The PDK used here is ASAP7 with modified .lib files: the timing, capacitance and power values were changed, while the .lef, .gds and wire RC files are unchanged. All results below are for the modified .lib, and differ from what the original PDK gives.

### src/rtl/pupil_detect_pkg.sv
// Shared constants, scan-state types and the pupil-pixel classifier for pupil_detect.
// Define PUPIL_DARK_EN for non-inverted sensors, where a dark pupil gives a low code.
package pupil_detect_pkg;

  localparam int MAX_RESOLUTION = 112;
  localparam int PIXEL_W        = 8;
  localparam int ROW_W          = MAX_RESOLUTION * PIXEL_W;
  localparam int IDX_W          = 7;
  localparam int LEN_W          = 7;

  localparam logic [PIXEL_W-1:0] PUPIL_THRESHOLD = 8'hC0;
  localparam logic [IDX_W-1:0]   LAST_IDX        = IDX_W'(MAX_RESOLUTION - 1);

  typedef enum logic [1:0] {
    ST_IDLE  = 2'd0,
    ST_SCAN  = 2'd1,
    ST_FINAL = 2'd2
  } scan_state_e;

  // Whole scan FSM state in one struct so it can be probed as a unit.
  typedef struct packed {
    scan_state_e           state;
    logic [IDX_W-1:0]      idx;
  } scan_state_t;

  function automatic logic is_pupil(input logic [PIXEL_W-1:0] px);
`ifdef PUPIL_DARK_EN
    return (px < PUPIL_THRESHOLD);
`else
    return (px >= PUPIL_THRESHOLD);
`endif
  endfunction

endpackage

### src/rtl/pupil_run_scanner.sv
// Finds the longest contiguous run of pupil pixels in one row, fed one pixel per cycle.
// Strobes: pix_valid_i qualifies a pixel; pix_start_i marks pixel 0, pix_last_i the final pixel.
module pupil_run_scanner
  import pupil_detect_pkg::*;
(
  input  logic               clock,
  input  logic               reset,
  input  logic               pix_valid_i,
  input  logic               pix_start_i,
  input  logic               pix_last_i,
  input  logic [IDX_W-1:0]   pix_idx_i,
  input  logic [PIXEL_W-1:0] pix_i,
  output logic [IDX_W-1:0]   best_start_o,
  output logic [LEN_W-1:0]   best_len_o
);

  logic [IDX_W-1:0] cur_start_q, cur_start_d;
  logic [LEN_W-1:0] cur_len_q, cur_len_d;
  logic [IDX_W-1:0] best_start_q, best_start_d;
  logic [LEN_W-1:0] best_len_q, best_len_d;

  logic [LEN_W-1:0] cur_len_eff, best_len_eff, new_len, cand_len;
  logic [IDX_W-1:0] best_start_eff, new_start, cand_start;
  logic             pupil, close_run;

  always_comb begin
    cur_start_d  = cur_start_q;
    cur_len_d    = cur_len_q;
    best_start_d = best_start_q;
    best_len_d   = best_len_q;

    // Pixel 0 sees an empty history regardless of what the previous row left behind.
    cur_len_eff    = pix_start_i ? '0 : cur_len_q;
    best_len_eff   = pix_start_i ? '0 : best_len_q;
    best_start_eff = pix_start_i ? '0 : best_start_q;

    pupil     = is_pupil(pix_i);
    new_len   = '0;
    new_start = cur_start_q;
    if (pupil) begin
      new_len   = cur_len_eff + 1'b1;
      new_start = (cur_len_eff == '0) ? pix_idx_i : cur_start_q;
    end
    cand_len   = pupil ? new_len : cur_len_eff;
    cand_start = pupil ? new_start : cur_start_q;
    close_run  = !pupil || pix_last_i;

    if (pix_valid_i) begin
      cur_start_d  = new_start;
      cur_len_d    = new_len;
      best_start_d = best_start_eff;
      best_len_d   = best_len_eff;
      // Strictly greater: on a tie the earlier run stays.
      if (close_run && (cand_len > best_len_eff)) begin
        best_start_d = cand_start;
        best_len_d   = cand_len;
      end
    end
  end

  always_ff @(posedge clock) begin
    if (reset) begin
      cur_start_q  <= '0;
      cur_len_q    <= '0;
      best_start_q <= '0;
      best_len_q   <= '0;
    end else begin
      cur_start_q  <= cur_start_d;
      cur_len_q    <= cur_len_d;
      best_start_q <= best_start_d;
      best_len_q   <= best_len_d;
    end
  end

  assign best_start_o = best_start_q;
  assign best_len_o   = best_len_q;

endmodule

### src/rtl/pupil_detect.sv
// Streaming pupil locator: detects a new row, scans it for the widest pupil run and
// keeps the frame's widest row (vertical) and that run's centre column (horizontal).
module pupil_detect
  import pupil_detect_pkg::*;
(
  input  logic             clock,
  input  logic             reset,
  input  logic [ROW_W-1:0] img_buf_newline,
  input  logic             frame_capture_done,
  output logic [7:0]       pupil_location_horizontal,
  output logic [7:0]       pupil_location_vertical
);

  logic [ROW_W-1:0] shadow_q, shadow_d;
  scan_state_t      scan_q, scan_d;
  logic [7:0]       row_cnt_q, row_cnt_d;
  logic [7:0]       best_w_q, best_w_d;
  logic [7:0]       horiz_q, horiz_d;
  logic [7:0]       vert_q, vert_d;

  logic               pix_valid, pix_start, pix_last;
  logic [PIXEL_W-1:0] pix;
  logic [IDX_W-1:0]   run_start;
  logic [LEN_W-1:0]   run_len;
  logic [7:0]         run_len8;

  assign pix      = shadow_q[scan_q.idx * PIXEL_W +: PIXEL_W];
  assign run_len8 = {1'b0, run_len};

  always_comb begin
    shadow_d  = shadow_q;
    scan_d    = scan_q;
    row_cnt_d = row_cnt_q;
    best_w_d  = best_w_q;
    horiz_d   = horiz_q;
    vert_d    = vert_q;
    pix_valid = 1'b0;
    pix_start = 1'b0;
    pix_last  = 1'b0;

    if (frame_capture_done) begin
      // Between frames: forget per-frame tracking, but outputs keep their last value.
      scan_d.state = ST_IDLE;
      scan_d.idx   = '0;
      row_cnt_d    = '0;
      best_w_d     = '0;
    end else if (img_buf_newline != shadow_q) begin
      shadow_d     = img_buf_newline;
      scan_d.state = ST_SCAN;
      scan_d.idx   = '0;
    end else begin
      unique case (scan_q.state)
        ST_SCAN: begin
          pix_valid = 1'b1;
          pix_start = (scan_q.idx == '0);
          pix_last  = (scan_q.idx == LAST_IDX);
          if (pix_last) begin
            scan_d.state = ST_FINAL;
            scan_d.idx   = '0;
          end else begin
            scan_d.idx = scan_q.idx + 1'b1;
          end
        end
        ST_FINAL: begin
          scan_d.state = ST_IDLE;
          if (run_len8 > best_w_q) begin
            best_w_d = run_len8;
            vert_d   = row_cnt_q;
            horiz_d  = {1'b0, run_start} + ((run_len8 - 8'd1) >> 1);
          end
          row_cnt_d = (row_cnt_q == 8'hFF) ? row_cnt_q : row_cnt_q + 8'd1;
        end
        default: ;
      endcase
    end
  end

  always_ff @(posedge clock) begin
    if (reset) begin
      shadow_q  <= '0;
      scan_q    <= '{state: ST_IDLE, idx: '0};
      row_cnt_q <= '0;
      best_w_q  <= '0;
      horiz_q   <= '0;
      vert_q    <= '0;
    end else begin
      shadow_q  <= shadow_d;
      scan_q    <= scan_d;
      row_cnt_q <= row_cnt_d;
      best_w_q  <= best_w_d;
      horiz_q   <= horiz_d;
      vert_q    <= vert_d;
    end
  end

  pupil_run_scanner u_scanner (
    .clock        (clock),
    .reset        (reset),
    .pix_valid_i  (pix_valid),
    .pix_start_i  (pix_start),
    .pix_last_i   (pix_last),
    .pix_idx_i    (scan_q.idx),
    .pix_i        (pix),
    .best_start_o (run_start),
    .best_len_o   (run_len)
  );

  assign pupil_location_horizontal = horiz_q;
  assign pupil_location_vertical   = vert_q;

endmodule

### config.mk
export PLATFORM = asap7
export DESIGN_NAME = pupil_detect
export DESIGN_NICKNAME = d
export VERILOG_FILES = /design/src/rtl/pupil_detect_pkg.sv /design/src/rtl/pupil_run_scanner.sv /design/src/rtl/pupil_detect.sv
export SDC_FILE = /design/constraint.sdc
export NUM_CORES = 2
export LEC_CHECK = 0
export BUFFER_PORTS_ARGS = -buffer_cell BUFx2_ASAP7_75t_R
export CAP_MARGIN = 10
export CORE_MARGIN = 1
export CORE_UTILIZATION = 50
export CORNER = TC
export DETAILED_ROUTE_END_ITERATION = 8
export PLACE_DENSITY = 0.73
export SLEW_MARGIN = 20
export SYNTH_ARGS = -nofsm -noshare
export SYNTH_HDL_FRONTEND = slang
export SYNTH_SLANG_ARGS = --single-unit
export TC_NLDM_LIB_FILES = /design/modified/asap7sc7p5t_AO_RVT_TT_nldm_211120.lib /design/modified/asap7sc7p5t_INVBUF_RVT_TT_nldm_220122.lib /design/modified/asap7sc7p5t_OA_RVT_TT_nldm_211120.lib /design/modified/asap7sc7p5t_SIMPLE_RVT_TT_nldm_211120.lib /design/modified/asap7sc7p5t_SEQ_RVT_TT_nldm_220123.lib
### constraint.sdc
# times in ps, capacitances in fF
create_clock -name clock -period 1530 [get_ports clock]
set_input_delay 306 -clock clock [delete_from_list [all_inputs] [get_ports clock]]
set_output_delay 306 -clock clock [all_outputs]
set_load 10 [all_outputs]
### asap7_excerpts/config.mk
# Some lines of asap7/config.mk
# The design's config.mk overrides what is set with ?=.
export DONT_USE_CELLS          = *x1p*_ASAP7* *xp*_ASAP7*
export DONT_USE_CELLS          += SDF* ICG*
export PLACE_DENSITY ?= 0.60
export MIN_ROUTING_LAYER       ?= M2
export MIN_CLK_ROUTING_LAYER   ?= M4
export MAX_ROUTING_LAYER       ?= M7
### asap7_excerpts/tech.lef
# Some lines of asap7/lef/asap7_tech_1x_201209.lef
LAYER M2
  TYPE ROUTING ;
  DIRECTION HORIZONTAL ;
  WIDTH 0.018 ;
  PITCH 0.045 0.036 ;
END M2
LAYER M3
  TYPE ROUTING ;
  DIRECTION VERTICAL ;
  PITCH 0.036 ;
  WIDTH 0.018 ;
END M3
LAYER M4
  TYPE ROUTING ;
  DIRECTION HORIZONTAL ;
  PITCH 0.048 ;
  WIDTH 0.024 ;
END M4
LAYER M5
  TYPE ROUTING ;
  DIRECTION VERTICAL ;
  PITCH 0.048 ;
  WIDTH 0.024 ;
END M5
LAYER M6
  TYPE ROUTING ;
  DIRECTION HORIZONTAL ;
  PITCH 0.064 ;
  WIDTH 0.032 ;
END M6
LAYER M7
  TYPE ROUTING ;
  DIRECTION VERTICAL ;
  PITCH 0.064 ;
  WIDTH 0.032 ;
  TYPE ROUTING ;
  DIRECTION VERTICAL ;
END M7
# Some lines of asap7/lef/asap7sc7p5t_28_R_1x_220121a.lef
SITE asap7sc7p5t
  CLASS CORE ;
  SIZE 0.054 BY 0.270 ;
END asap7sc7p5t
### asap7_excerpts/setRC.tcl
# Some lines of asap7/setRC.tcl
# kohm/um and fF/um, for estimates until the routed wires are extracted.
set_layer_rc -layer M2 -resistance 4.62311E-02 -capacitance 1.84542E-01
set_layer_rc -layer M3 -resistance 3.63251E-02 -capacitance 1.53955E-01
set_layer_rc -layer M4 -resistance 2.03083E-02 -capacitance 1.89434E-01
set_layer_rc -layer M5 -resistance 1.93005E-02 -capacitance 1.71593E-01
set_layer_rc -layer M6 -resistance 1.18619E-02 -capacitance 1.76146E-01
set_layer_rc -layer M7 -resistance 1.25311E-02 -capacitance 1.47030E-01
set_wire_rc -signal -resistance 3.23151E-02 -capacitance 1.73323E-01
set_wire_rc -clock -resistance 5.13971E-02 -capacitance 1.44549E-01
### asap7_excerpts/modified/cells.lib
/* modified .lib (not the original values) */
/* An excerpt, not the whole library; the values are the modified ones that the flow read. It holds,
   for a selection of cell families, the type with the most instances after synthesis. Some cells of
   the worst setup path after layout are included. Delay tables are given for some arcs of that
   path, cut to the rows and columns near its slews and loads. Where several tables fit an arc's
   edges, the slowest sets its delay; tables that set no delay on this path are left out. Further
   tables are examples, with their first few index points only. Units and nominal conditions, the
   same in each file, are given once. Other cells, attributes and tables are omitted. */
/* /design/modified/asap7sc7p5t_AO_RVT_TT_nldm_211120.lib (modified) */
library (asap7sc7p5t_AO_RVT_TT_nldm_211120) {
  delay_model : table_lookup;
  capacitive_load_unit (1,ff);
  leakage_power_unit : "1pW";
  time_unit : "1ps";
  voltage_unit : "1V";
  input_threshold_pct_fall : 50;
  input_threshold_pct_rise : 50;
  nom_voltage : 0.7;
  output_threshold_pct_fall : 50;
  output_threshold_pct_rise : 50;
  slew_lower_threshold_pct_fall : 10;
  slew_lower_threshold_pct_rise : 10;
  slew_upper_threshold_pct_fall : 90;
  slew_upper_threshold_pct_rise : 90;
  lu_table_template (delay_template_7x7_x1) {
    variable_1 : input_net_transition;
    variable_2 : total_output_net_capacitance;
  }
  cell (AO21x1_ASAP7_75t_R) {
    area : 0.08748;
    leakage_power () {
      value : 64.3065;
    }
    pin (Y) {
      direction : output;
      function : "(A1 * A2) + (B)";
      timing () {
        related_pin : "A1";
        timing_sense : positive_unate;
        timing_type : combinational;
        cell_rise (delay_template_7x7_x1) {
          index_1 ("5, 10");
          index_2 ("0.72, 1.44");
          values ( \
            "20.0259, 23.9565", \
            "21.3566, 25.2852" \
          );
        }
      }
    }
    pin (A1) {
      direction : input;
      capacitance : 0.528224;
      rise_capacitance : 0.528224;
      fall_capacitance : 0.520105;
    }
    pin (A2) {
      direction : input;
      capacitance : 0.541519;
      rise_capacitance : 0.541519;
      fall_capacitance : 0.541129;
    }
    pin (B) {
      direction : input;
      capacitance : 0.5422;
      rise_capacitance : 0.536284;
      fall_capacitance : 0.5422;
    }
  }
}
/* /design/modified/asap7sc7p5t_INVBUF_RVT_TT_nldm_220122.lib (modified) */
library (asap7sc7p5t_INVBUF_RVT_TT_nldm_211120) {
  lu_table_template (delay_template_7x7_x1) {
    variable_1 : input_net_transition;
    variable_2 : total_output_net_capacitance;
  }
  cell (BUFx10_ASAP7_75t_R) {
    area : 0.20412;
    pin (Y) {
      direction : output;
      function : "A";
      timing () {
        related_pin : "A";
        timing_sense : positive_unate;
        timing_type : combinational;
        cell_rise (delay_template_7x7_x1) {
          index_1 ("80, 160, 320");
          index_2 ("5.76, 11.52");
          values ( \
            "29.1692, 31.5926", \
            "37.8249, 40.475", \
            "48.8001, 51.846" \
          );
        }
      }
    }
    pin (A) {
      direction : input;
      capacitance : 1.17073;
      rise_capacitance : 1.17073;
      fall_capacitance : 1.17053;
    }
  }
  cell (BUFx24_ASAP7_75t_R) {
    area : 0.4374;
    pin (Y) {
      direction : output;
      function : "A";
      timing () {
        related_pin : "A";
        timing_sense : positive_unate;
        timing_type : combinational;
        cell_rise (delay_template_7x7_x1) {
          index_1 ("10, 20, 40, 80, 160, 320");
          index_2 ("23.04, 46.08, 92.16, 184.32");
          values ( \
            "19.9207, 24.0476, 31.4342, 45.5126", \
            "22.4484, 26.5749, 33.9707, 48.0364", \
            "27.2021, 31.3391, 38.7331, 52.7843", \
            "34.1442, 38.3779, 45.8735, 59.9192", \
            "43.8234, 48.2375, 55.8438, 70.0493", \
            "56.281, 61.0984, 68.9457, 83.1433" \
          );
        }
      }
    }
    pin (A) {
      direction : input;
      capacitance : 2.27975;
      rise_capacitance : 2.27929;
      fall_capacitance : 2.27975;
    }
  }
  cell (BUFx2_ASAP7_75t_R) {
    area : 0.0729;
    leakage_power () {
      value : 92.7697;
    }
    pin (Y) {
      direction : output;
      function : "A";
    }
    pin (A) {
      direction : input;
      capacitance : 0.518251;
      rise_capacitance : 0.518251;
      fall_capacitance : 0.518203;
    }
  }
  cell (INVx1_ASAP7_75t_R) {
    area : 0.04374;
    leakage_power () {
      value : 43.9966;
    }
    pin (Y) {
      direction : output;
      function : "!A";
      timing () {
        related_pin : "A";
        timing_sense : negative_unate;
        timing_type : combinational;
        cell_rise (delay_template_7x7_x1) {
          index_1 ("5, 10");
          index_2 ("0.72, 1.44");
          values ( \
            "5.24943, 7.47935", \
            "6.61151, 8.82808" \
          );
        }
      }
    }
    pin (A) {
      direction : input;
      capacitance : 0.60133;
      rise_capacitance : 0.60133;
      fall_capacitance : 0.601058;
    }
  }
}
/* /design/modified/asap7sc7p5t_OA_RVT_TT_nldm_211120.lib (modified) */
library (asap7sc7p5t_OA_RVT_TT_nldm_211120) {
  lu_table_template (delay_template_7x7_x1) {
    variable_1 : input_net_transition;
    variable_2 : total_output_net_capacitance;
  }
  power_lut_template (power_template_7x7_x1) {
    variable_1 : input_transition_time;
    variable_2 : total_output_net_capacitance;
  }
  cell (OA211x2_ASAP7_75t_R) {
    area : 0.11664;
    leakage_power () {
      value : 63.3784;
    }
    pin (Y) {
      direction : output;
      function : "(A1 * B * C) + (A2 * B * C)";
      timing () {
        related_pin : "B";
        timing_sense : positive_unate;
        timing_type : combinational;
        when : "(A1 * A2 * C)";
        cell_fall (delay_template_7x7_x1) {
          index_1 ("10, 20, 40");
          index_2 ("1.44, 2.88");
          values ( \
            "27.2582, 30.2498", \
            "29.7005, 32.6777", \
            "35.3186, 38.2564" \
          );
        }
      }
      internal_power () {
        related_pin : "C";
        when : "(!A1 * A2 * B)";
        rise_power (power_template_7x7_x1) {
          index_1 ("5, 10, 20");
          index_2 ("1.44, 2.88");
          values ( \
            "0.127716, 0.131911", \
            "0.126378, 0.130668", \
            "0.125425, 0.129386" \
          );
        }
      }
    }
    pin (A1) {
      direction : input;
      capacitance : 0.566187;
      rise_capacitance : 0.560423;
      fall_capacitance : 0.566187;
    }
    pin (A2) {
      direction : input;
      capacitance : 0.599613;
      rise_capacitance : 0.599315;
      fall_capacitance : 0.599613;
    }
    pin (B) {
      direction : input;
      capacitance : 0.456822;
      rise_capacitance : 0.456822;
      fall_capacitance : 0.449557;
    }
    pin (C) {
      direction : input;
      capacitance : 0.469167;
      rise_capacitance : 0.469167;
      fall_capacitance : 0.459193;
    }
  }
}
/* /design/modified/asap7sc7p5t_SIMPLE_RVT_TT_nldm_211120.lib (modified) */
library (asap7sc7p5t_SIMPLE_RVT_TT_nldm_211120) {
  lu_table_template (delay_template_7x7_x1) {
    variable_1 : input_net_transition;
    variable_2 : total_output_net_capacitance;
  }
  power_lut_template (power_template_7x7_x1) {
    variable_1 : input_transition_time;
    variable_2 : total_output_net_capacitance;
  }
  cell (AND4x1_ASAP7_75t_R) {
    area : 0.10206;
    leakage_power () {
      value : 63.5682;
    }
    pin (Y) {
      direction : output;
      function : "(A * B * C * D)";
      timing () {
        related_pin : "B";
        timing_sense : positive_unate;
        timing_type : combinational;
        cell_rise (delay_template_7x7_x1) {
          index_1 ("40, 80");
          index_2 ("1.44, 2.88, 5.76");
          values ( \
            "40.2275, 47.1541, 59.6406", \
            "46.7971, 54.0959, 66.7839" \
          );
        }
      }
    }
    pin (A) {
      direction : input;
      capacitance : 0.535158;
      rise_capacitance : 0.534117;
      fall_capacitance : 0.535158;
    }
    pin (B) {
      direction : input;
      capacitance : 0.497269;
      rise_capacitance : 0.497269;
      fall_capacitance : 0.487052;
    }
    pin (C) {
      direction : input;
      capacitance : 0.494374;
      rise_capacitance : 0.494374;
      fall_capacitance : 0.482481;
    }
    pin (D) {
      direction : input;
      capacitance : 0.511001;
      rise_capacitance : 0.511001;
      fall_capacitance : 0.499322;
    }
  }
  cell (MAJx2_ASAP7_75t_R) {
    area : 0.13122;
    leakage_power () {
      value : 133.716;
    }
    pin (Y) {
      direction : output;
      function : "(A * B) + (A * C) + (B * C)";
      timing () {
        related_pin : "A";
        timing_sense : positive_unate;
        timing_type : combinational;
        cell_rise (delay_template_7x7_x1) {
          index_1 ("5, 10, 20");
          index_2 ("1.44, 2.88");
          values ( \
            "17.4452, 20.5408", \
            "18.6327, 21.7222", \
            "21.2367, 24.3141" \
          );
        }
      }
    }
    pin (A) {
      direction : input;
      capacitance : 0.663356;
      rise_capacitance : 0.662952;
      fall_capacitance : 0.663356;
    }
    pin (B) {
      direction : input;
      capacitance : 1.25176;
      rise_capacitance : 1.24183;
      fall_capacitance : 1.25176;
    }
    pin (C) {
      direction : input;
      capacitance : 1.0645;
      rise_capacitance : 1.0645;
      fall_capacitance : 1.06358;
    }
  }
  cell (NAND2x1_ASAP7_75t_R) {
    area : 0.08748;
    leakage_power () {
      value : 75.7255;
    }
    pin (Y) {
      direction : output;
      function : "(!A) + (!B)";
      timing () {
        related_pin : "B";
        timing_sense : negative_unate;
        timing_type : combinational;
        cell_fall (delay_template_7x7_x1) {
          index_1 ("160, 320");
          index_2 ("0.72, 1.44");
          values ( \
            "19.2702, 26.6206", \
            "21.6028, 31.7518" \
          );
        }
      }
    }
    pin (A) {
      direction : input;
      capacitance : 0.891165;
      rise_capacitance : 0.891165;
      fall_capacitance : 0.858574;
    }
    pin (B) {
      direction : input;
      capacitance : 0.891298;
      rise_capacitance : 0.889959;
      fall_capacitance : 0.891298;
    }
  }
  cell (NOR2x1_ASAP7_75t_R) {
    area : 0.08748;
    leakage_power () {
      value : 46.7758;
    }
    pin (Y) {
      direction : output;
      function : "(!A * !B)";
      timing () {
        related_pin : "A";
        timing_sense : negative_unate;
        timing_type : combinational;
        cell_rise (delay_template_7x7_x1) {
          index_1 ("5, 10");
          index_2 ("0.72, 1.44, 2.88");
          values ( \
            "10.5406, 13.727, 20.0043", \
            "12.2483, 15.4599, 21.7698" \
          );
        }
      }
    }
    pin (A) {
      direction : input;
      capacitance : 0.871183;
      rise_capacitance : 0.838456;
      fall_capacitance : 0.871183;
    }
    pin (B) {
      direction : input;
      capacitance : 0.884947;
      rise_capacitance : 0.884947;
      fall_capacitance : 0.882798;
    }
  }
  cell (OR2x4_ASAP7_75t_R) {
    area : 0.11664;
    pin (Y) {
      direction : output;
      function : "(A) + (B)";
      timing () {
        related_pin : "B";
        timing_sense : positive_unate;
        timing_type : combinational;
        cell_rise (delay_template_7x7_x1) {
          index_1 ("10, 20, 40");
          index_2 ("23.04, 46.08, 92.16, 184.32");
          values ( \
            "43.1471, 63.7102, 104.644, 186.329", \
            "46.1785, 66.7974, 107.711, 189.372", \
            "52.0233, 72.5566, 113.625, 195.016" \
          );
        }
      }
    }
    pin (A) {
      direction : input;
      capacitance : 0.535747;
      rise_capacitance : 0.522806;
      fall_capacitance : 0.535747;
    }
    pin (B) {
      direction : input;
      capacitance : 0.55115;
      rise_capacitance : 0.55115;
      fall_capacitance : 0.550921;
    }
  }
  cell (OR3x1_ASAP7_75t_R) {
    area : 0.08748;
    leakage_power () {
      value : 85.9443;
    }
    pin (Y) {
      direction : output;
      function : "(A) + (B) + (C)";
    }
    pin (A) {
      direction : input;
      capacitance : 0.627;
      rise_capacitance : 0.627;
      fall_capacitance : 0.624777;
    }
    pin (B) {
      direction : input;
      capacitance : 0.586246;
      rise_capacitance : 0.574248;
      fall_capacitance : 0.586246;
    }
    pin (C) {
      direction : input;
      capacitance : 0.586549;
      rise_capacitance : 0.573431;
      fall_capacitance : 0.586549;
    }
  }
  cell (XOR2x2_ASAP7_75t_R) {
    area : 0.16038;
    leakage_power () {
      value : 186.65;
    }
    pin (Y) {
      direction : output;
      function : "(A * !B) + (!A * B)";
      timing () {
        related_pin : "A";
        timing_sense : negative_unate;
        timing_type : combinational;
        when : "B";
        cell_rise (delay_template_7x7_x1) {
          index_1 ("5, 10, 20");
          index_2 ("1.44, 2.88");
          values ( \
            "28.6281, 32.0205", \
            "30.0803, 33.4667", \
            "32.9781, 36.3284" \
          );
        }
      }
      internal_power () {
        related_pin : "B";
        when : "!A";
        rise_power (power_template_7x7_x1) {
          index_1 ("5, 10");
          index_2 ("1.44, 2.88, 5.76");
          values ( \
            "0.207962, 0.214466, 0.22278", \
            "0.205019, 0.211882, 0.220311" \
          );
        }
      }
    }
    pin (A) {
      direction : input;
      capacitance : 0.73667;
      rise_capacitance : 0.671318;
      fall_capacitance : 0.73667;
    }
    pin (B) {
      direction : input;
      capacitance : 0.777625;
      rise_capacitance : 0.777625;
      fall_capacitance : 0.77147;
    }
  }
}
/* /design/modified/asap7sc7p5t_SEQ_RVT_TT_nldm_220123.lib (modified) */
library (asap7sc7p5t_SEQ_RVT_TT_nldm_220123) {
  lu_table_template (delay_template_7x7) {
    variable_1 : input_net_transition;
    variable_2 : total_output_net_capacitance;
  }
  power_lut_template (passive_power_template_7x1) {
    variable_1 : input_transition_time;
  }
  cell (DFFHQNx1_ASAP7_75t_R) {
    area : 0.2916;
    leakage_power () {
      value : 94.1922;
    }
    pin (QN) {
      direction : output;
      function : "IQN";
      timing () {
        related_pin : "CLK";
        timing_sense : non_unate;
        timing_type : rising_edge;
        cell_rise (delay_template_7x7) {
          index_1 ("5, 10, 20");
          index_2 ("0.72, 1.44");
          values ( \
            "37.9773, 41.9244", \
            "39.3752, 43.3267", \
            "42.0144, 45.967" \
          );
        }
      }
    }
    pin (CLK) {
      direction : input;
      capacitance : 0.517462;
      rise_capacitance : 0.517169;
      fall_capacitance : 0.517462;
      internal_power () {
        when : "(!D * !QN)";
        fall_power (passive_power_template_7x1) {
          index_1 ("5, 10, 20");
          values ( \
            "0.476285, 0.473436, 0.46854" \
          );
        }
      }
    }
    pin (D) {
      direction : input;
      capacitance : 0.609116;
      rise_capacitance : 0.609116;
      fall_capacitance : 0.60572;
    }
    ff (IQN,IQNN) {
      clocked_on : "CLK";
      next_state : "!D";
    }
  }
}
# results with the modified .lib
=== Word level (Yosys, flattened, before mapping) ===
Index checks and enable logic that the tools add are counted.

* Bits in registers: 964
* Bits of input ports: 899

* Add/subtract/negate cells: 5
* Order comparisons: 3
* Equality and inequality tests: 7
* Shift operators: 1
* Mux-type cells: 24
* Bitwise gates (word level): 3
* Reduce and logical (&&, ||, !) cells: 17

{| class="wikitable"
|+ Operators by type and width
! kind !! number
|-
| $ne A896 B896 Y1 || 1
|-
| $shiftx A896 B11 Y8 || 1
|-
| $mux W7 || 12
|-
| $add A7 B1 Y7 const B || 2
|-
| $gt A7 B7 Y1 || 2
|-
| $logic_not A7 Y1 || 2
|-
| $mux W1 || 9
|-
| $add A7 B7 Y8 || 1
|-
| $add A8 B1 Y8 const B || 1
|-
| $eq A8 B8 Y1 const B || 1
|-
| $ge A8 B8 Y1 const B || 1
|-
| $mux W8 || 1
|-
| $reduce_and A2 Y1 || 4
|-
| $sub A7 B1 Y8 const B || 1
|-
| $eq A7 B7 Y1 const B || 1
|-
| $reduce_and A3 Y1 || 2
|-
| $pmux W2 S2 || 1
|-
| $reduce_and A4 Y1 || 1
|-
| $reduce_bool A2 Y1 || 2
|-
| $ne A3 B3 Y1 const B || 1
|-
| $not A1 Y1 || 3
|-
| $reduce_bool A3 Y1 || 1
|-
| $reduce_or A3 Y1 || 1
|-
| $eq A2 B1 Y1 const B || 1
|-
| 7 further kinds || 7
|}

=== Longest topological paths before layout ===
* Word-level depth: 12
* Mapped depth: 19
* Depth with buffers taken out: 14

=== Cells and area by module ===
Synthesis repeated with hierarchy kept, for this count alone.

* Cells, all modules: 6,471
* Area total of the unflattened synthesis: 889.190 um^2

{| class="wikitable"
|+ Modules (own cells, without submodules)
! module !! instances !! cells each !! area each (um^2)
|-
| pupil_detect || 1 || 6,200 || 857.289
|-
| pupil_run_scanner || 1 || 271 || 31.901
|}

=== Worst setup path after synthesis ===
No wires, ideal clock.

* Kind: input port to flip-flop
* Start point: input port img_buf_newline[200]
* End point: register u_scanner.best_len_q[3] (netlist: u_scanner.best_len_o[3])
* Setup time: 3.9 ps
* Data arrival time: 799.4 ps
* Data required time: 1,526.1 ps
* Path slack: 726.7 ps
* Stages on the path: 16
* Path buffers: 2
* Cells stage by stage: XOR2x2 > AND4x1 > AND5x1 > AND4x1 > AND5x1 > AND4x1 > AND4x2 > NAND2x2 > BUFx6f > AO32x1 > OR4x1 > AO31x2 > AO221x2 > AO31x2 > AO32x1 > BUFx2

* Word-level cells in the longest chain between the ends: 10

{| class="wikitable"
|+ RTL lines
! item !! line !! RTL
|-
| start, declared || pupil_detect.sv:8 || <nowiki>input logic [ROW_W-1:0] img_buf_newline,</nowiki>
|-
| $ne A896 B896 Y1 (*) || pupil_detect.sv:47 || <nowiki>end else if (img_buf_newline != shadow_q) begin</nowiki>
|-
| $mux W1 || pupil_detect.sv:47 ||
|-
| $mux W1 || pupil_detect.sv:41 || <nowiki>if (frame_capture_done) begin</nowiki>
|-
| $mux W7 || pupil_run_scanner.sv:33 || <nowiki>cur_len_eff = pix_start_i ? '0 : cur_len_q;</nowiki>
|-
| $add A7 B1 Y7 || pupil_run_scanner.sv:41 || <nowiki>new_len = cur_len_eff + 1'b1;</nowiki>
|-
| $mux W7 || pupil_run_scanner.sv:40 || <nowiki>if (pupil) begin</nowiki>
|-
| $mux W7 || pupil_run_scanner.sv:44 || <nowiki>cand_len = pupil ? new_len : cur_len_eff;</nowiki>
|-
| $gt A7 B7 Y1 || pupil_run_scanner.sv:54 || <nowiki>if (close_run && (cand_len > best_len_eff)) begin</nowiki>
|-
| $logic_and A1 B1 Y1 || pupil_run_scanner.sv:54 ||
|-
| $mux W7 || pupil_run_scanner.sv:54 ||
|-
| end signal, assigned || pupil_run_scanner.sv:71 || <nowiki>best_len_q <= best_len_d;</nowiki>
|-
| end, declared || pupil_run_scanner.sv:20 || <nowiki>logic [LEN_W-1:0] best_len_q, best_len_d;</nowiki>
|}

Every way passes the cells marked *; elsewhere a longest branch is shown, timed or not.
A chain may end at the register's enable or synchronous reset.

=== Worst setup path after layout ===
* Start point: input port img_buf_newline[570]
* End point: register shadow_q[329]

* Word-level cells in the longest chain between the ends: 2

{| class="wikitable"
|+ RTL lines
! item !! line !! RTL
|-
| $ne A896 B896 Y1 || pupil_detect.sv:47 ||
|-
| $reduce_and A2 Y1 (no source line) || -- ||
|-
| end signal, assigned || pupil_detect.sv:87 || <nowiki>shadow_q <= shadow_d;</nowiki>
|-
| end, declared || pupil_detect.sv:14 || <nowiki>logic [ROW_W-1:0] shadow_q, shadow_d;</nowiki>
|}

Every way passes these cells.

=== The excerpt's cells in the synthesized netlist ===
{| class="wikitable"
|+ Cells by type
! cell !! number !! total area (um^2)
|-
| DFFHQNx1 || 964 || 281.102
|-
| OA211x2 || 950 || 110.808
|-
| NAND2x1 || 942 || 82.406
|-
| XOR2x2 || 848 || 136.002
|-
| AND4x1 || 367 || 37.456
|-
| BUFx2 || 346 || 25.223
|-
| AO21x1 || 78 || 6.823
|-
| INVx1 || 73 || 3.193
|-
| OR3x1 || 68 || 5.949
|-
| NOR2x1 || 47 || 4.112
|-
| MAJx2 || 7 || 0.919
|-
| OR2x4 || 1 || 0.117
|-
| types not in the excerpt (32) || 610 || 70.611
|-
| total || 5,301 || 764.721
|}

=== Cell delays on the worst setup path of the routed design ===
With extracted wires. A load is pins plus wire; the timer also models wire resistance, so a delay can differ from the table's value at that load.

* Kind: input port to flip-flop
* Arrival at the input port: 306.0 ps

{| class="wikitable"
|+ Arcs
! cell !! pins !! edges !! input wire delay (ps) !! slew at the input (ps) !! fanout !! load (fF) !! cell delay (ps)
|-
| BUFx2 || A to Y || fall to fall || 0.1 || 0.2 || 2 || 1.48 || 12.3
|-
| XOR2x2 || A to Y || fall to rise || 0.1 || 7.1 || 2 || 2.15 || 30.8
|-
| AND4x1 || D to Y || rise to rise || 0.4 || 14.3 || 1 || 0.79 || 31.9
|-
| AND5x1 || A to Y || rise to rise || 0.1 || 15.1 || 1 || 0.97 || 38.1
|-
| AND4x1 || D to Y || rise to rise || 0.1 || 18.5 || 1 || 6.07 || 55.2
|-
| AND4x1 || B to Y || rise to rise || 4.8 || 65.5 || 2 || 2.96 || 51.7
|-
| AND5x1 || A to Y || rise to rise || 0.8 || 35.7 || 1 || 1.32 || 44.9
|-
| AND4x2 || D to Y || rise to rise || 0.2 || 22.0 || 5 || 4.69 || 48.4
|-
| OR2x4 || B to Y || rise to rise || 0.7 || 32.9 || 87 || 86.82 || 84.4
|-
| BUFx10 || A to Y || rise to rise || 32.4 || 220.5 || 1 || 2.33 || 40.3
|-
| BUFx24 || A to Y || rise to rise || 0.2 || 12.0 || 106 || 94.60 || 19.2
|-
| BUFx24 || A to Y || rise to rise || 55.9 || 178.9 || 106 || 92.01 || 44.7
|-
| NAND2x1 || B to Y || rise to fall || 70.6 || 223.5 || 1 || 0.54 || 18.1
|-
| OA211x2 || B to Y || fall to fall || 0.0 || 33.4 || 1 || 0.78 || 32.1
|}

* Data arrival time: 1,024.5 ps
* Data required time: 1,599.5 ps
* Path slack: 575.0 ps

# results with the modified .lib
==> summary.txt <==
Setup path
  • Critical path arrival: about 1000 ps
  • Slowest cell on the critical path: OR2x4
  • Max incr delay on CP: roughly 84 ps
  • CP max FO: 106
  • CP Capture Type: register
  • Most Frequent Cell on Critical Path: AND4x1
  • Critical path cell sequence: BUFx2 > XOR2x2 > AND4x1 > AND5x1 > AND4x1 > AND4x1 > AND5x1 > AND4x2 > OR2x4 > BUFx10 > BUFx24 > BUFx24 > NAND2x1 > OA211x2
  • Critical path class: in -> reg
  • Kind of start point of the critical path: input port
  • WP data required: 1600 ps

Placed design
  • Global placer's final weighted congestion: 0.629
  • Post-placement cell count: about 6200
  • Port Buffers: 914
  • HPWL Detailed: 20.0 mm

Clock network
  • Clk Latency, worst-skew pair: 87 ps
  • CTS H-tree lvls: 2
  • CTS tree: built
  • Root Buffer: BUFx8
  • Clk sink count: 964
  • CTS Hold Bufs: 0
  • Clock Path Buffers: 3
  • CTS clock-pin slew for the worst setup and hold paths: around 15 ps
  • CTS Buf Count: 56
  • # resized after CTS: 0
  • Total setup buffers inserted after CTS: 0

Detailed routing
  • Total Wirelength: 25.3 mm
  • Residual DRC count: 0
  • Final ANT Viol Nets: 0
  • Routed len/inst: 3.97 um
  • WL M3: between 10 and 15 mm
  • Number of vias per cell: 8.99
  • WL M4: 3.73 mm
  • M2 WL: roughly 8 mm
  • First-pass DRT Iterations: 6
  • DRT iter0 DRCs: 2081
  • Vias after detailed routing: 57200

Logic synthesis
  • Syn Inst Count: 5301
  • Main synth FF type: DFFHQNx1
  • Post-synth top cells: DFFHQNx1 (964), OA211x2 (950), NAND2x1 (942)
  • Async SR Flop Fraction: 0%
  • Register area share after synthesis: 36.8%
  • Synthesized area: 765 um2
  • Synth warn: 1
  • Post-synth top area share: 36.8%
  • Synth unique cells: 44
  • #FFs+latches synth: 964
  • Synth area leader: DFFHQNx1
  • Post-synth net total: around 6200
  • Top-count cell post-synth: DFFHQNx1
  • Largest cells by area after synthesis: DFFHQNx1 (37%), XOR2x2 (18%), OA211x2 (14%), NAND2x1 (11%), AND4x1 (4.9%)
  • Syn_area_per_cell: 0.144 um2

Die
  • CORE AREA: roughly 1500 um2
  • Overall die height: 41.1 um
  • I/O pins: 915
  • Rows: 144
  • Die width: 41.1 um
  • Die ar.: around 1700 um2
  • Initial Util: 50.4%

STA
  • Fin crit period: 955 ps
  • Worst slew margin: -53.3%
  • FMAX: 1050 MHz
  • Final setup TNS: 0 ps
  • Worst slew pin tran: 491 ps
  • Worst Clk Skew: 17.1 ps
  • Final hold vios: 0
  • Final period utilization: 62.4%
  • Setup violators final: 0
  • Fin. max-slew vios: 141
  • RSZ-0062 raised after global routing: no

Finish
  • Ant. Diodes: 0
  • Synthesis-to-finish area growth: 10.8%
  • Final nets: 6859
  • Non-filler cells, final: about 6400
  • Share of layout cells above drive strength 1: 51.3%

Pwr
  • Pleak: 403 nW
  • Cell Pwr Density: 1920 nW/um2
  • Max VDD drop: 0.00117 V

GRT
  • Global-route usage over all layers: 17.1%
  • M2 GRT Util: between 30% and 40%
  • M4 Usage GRT: ~9.1%
  • Number of global-route vias before repair: between 40000 and 50000
  • Largest net degree at the start of global routing: 216
  • First-pass GRT wire length: between 30 and 40 mm
  • M3 global-route usage: 31.5%
  • GRT overflow: 0
  • Top Usage Layer GRT: M2

Min path
  • Worst hold path type: reg -> reg

Flow run
  • Max Cap Viol: 0

Status
  • Failing checks: max-slew violations
  • Status: finished, violations left
routing by layer:
metal,vias up,share of wire (%)
M4,880,15
M5,32,8.4
M6,14,0.23
M7,-,0.26
M2,31500,32
M3,4499,44
M1,20300,-
through the flow:
| stage | worst slack [ps] | power [W] | cell area [um2] | utilization, % | hold WS, ps |
|---|---|---|---|---|---|
| final | 575 | 0.00162 | 847 | 55.8 | 55.5 |
| after global routing | 608 | 0.00166 | 847 | 55.8 | 56.8 |
| after CTS | 689 | 0.00161 | 842 | 55.4 | 55.3 |
| after detailed placement | 607 | 0.00110 | 819 | 54.0 | 55.1 |
| after global placement | 609 | 0.00110 | 819 | 54.0 | 54.6 |
| after floorplan | 727 | 0.00101 | 765 | - | 53.6 |
flip-flops by register name, summed over array words and instances, names as in the netlist:
signal,cells
u_scanner.best_len_o,7
pupil_location_vertical,8
u_scanner.cur_len_q,7
scan_q,9
best_w_q,7
shadow_q,896
row_cnt_q,8
u_scanner.cur_start_q,7
pupil_location_horizontal,8
u_scanner.best_start_o,7
power by group:
group / internal (W) / switching [W]
registers: 0.000664 / 0.0000424
clock network: 0.000229 / 0.000299
logic: 0.000213 / 0.000176
total: 0.00111 / 0.000517
path summary, 6_finish.rpt:
| path | from | endpoint | slack [ps] | cells after the start |
|---|---|---|---|---|
| setup / recovery | img_buf_newline[570] | shadow_q[329]$_SDFFE_PP0P_ | 575 | 14 |
| hold / removal | u_scanner.cur_start_q[1]$_SDFFE_PP0P_ | u_scanner.cur_start_q[1]$_SDFFE_PP0P_ | 55 | 2 |
| setup reg to reg | scan_q[0]$_SDFFE_PP0P_ | u_scanner.best_len_o[3]$_SDFFE_PP0P_ | 711 | 16 |
| hold reg to reg | u_scanner.cur_start_q[1]$_SDFFE_PP0P_ | u_scanner.cur_start_q[1]$_SDFFE_PP0P_ | 55 | 2 |
critical path: cells and delay by family:
family / cells / cell delay [ps]
buffers and inverters: 4 / 117
AO/OA/AOI/OAI: 1 / 32
AND/OR/NAND/NOR: 8 / 373
XOR/XNOR: 1 / 31
cells by family (layout without fill, tap and decap cells):
family	count (synthesis)	after routing	share of synthesized area, %
buf+inv	430	1126	3.86
xor+xnor	920	920	19.4
compound gates	1132	1132	17.3
flops	964	964	36.8
simple gates	1842	1842	22.4
fa+ha+maj	13	13	0.280
cells in the final DEF, fill, tap and decap left out, types with 4 or more instances in the layout:
cell,synthesis,final
BUFx10,0,6
NAND2x1,942,942
OR4x1,6,6
INVx1,73,70
BUFx6f,2,8
AO31x2,6,6
OAI21x1,25,25
BUFx8,0,5
OAI22x1,14,14
BUFx4f,1,11
OA211x2,950,950
OR2x2,38,38
AND3x1,126,126
BUFx24,0,12
FAx1,6,6
AO33x2,7,7
NOR2x1,47,47
BUFx2,346,923
AND2x2,101,101
AO21x1,78,78
AND4x2,8,8
INVx5,0,4
AO32x1,4,4
DFFHQNx1,964,962
XOR2x2,848,848
INVx6,0,4
AND4x1,367,367
NAND3x1,4,4
AND5x1,125,125
BUFx16f,0,54
XNOR2x2,15,15
XOR2x1,57,57
OR3x1,68,68
INVx3,0,6
OA21x2,17,17
BUFx3,8,11
AO221x1,10,10
INVx4,0,7
MAJx2,7,7
AO221x2,9,9
layout make-up:
cell class	instances	area, um2
fillers	7416	671
multi-input cells	3907	454
flip-flops and latches	964	281
repair buffers	952	75.6
clock buffers	78	19.8
well taps	361	10.5
inverters	73	3.27
clock inverters	23	2.89
No activity file was read; power rests on OpenSTA's default activity.
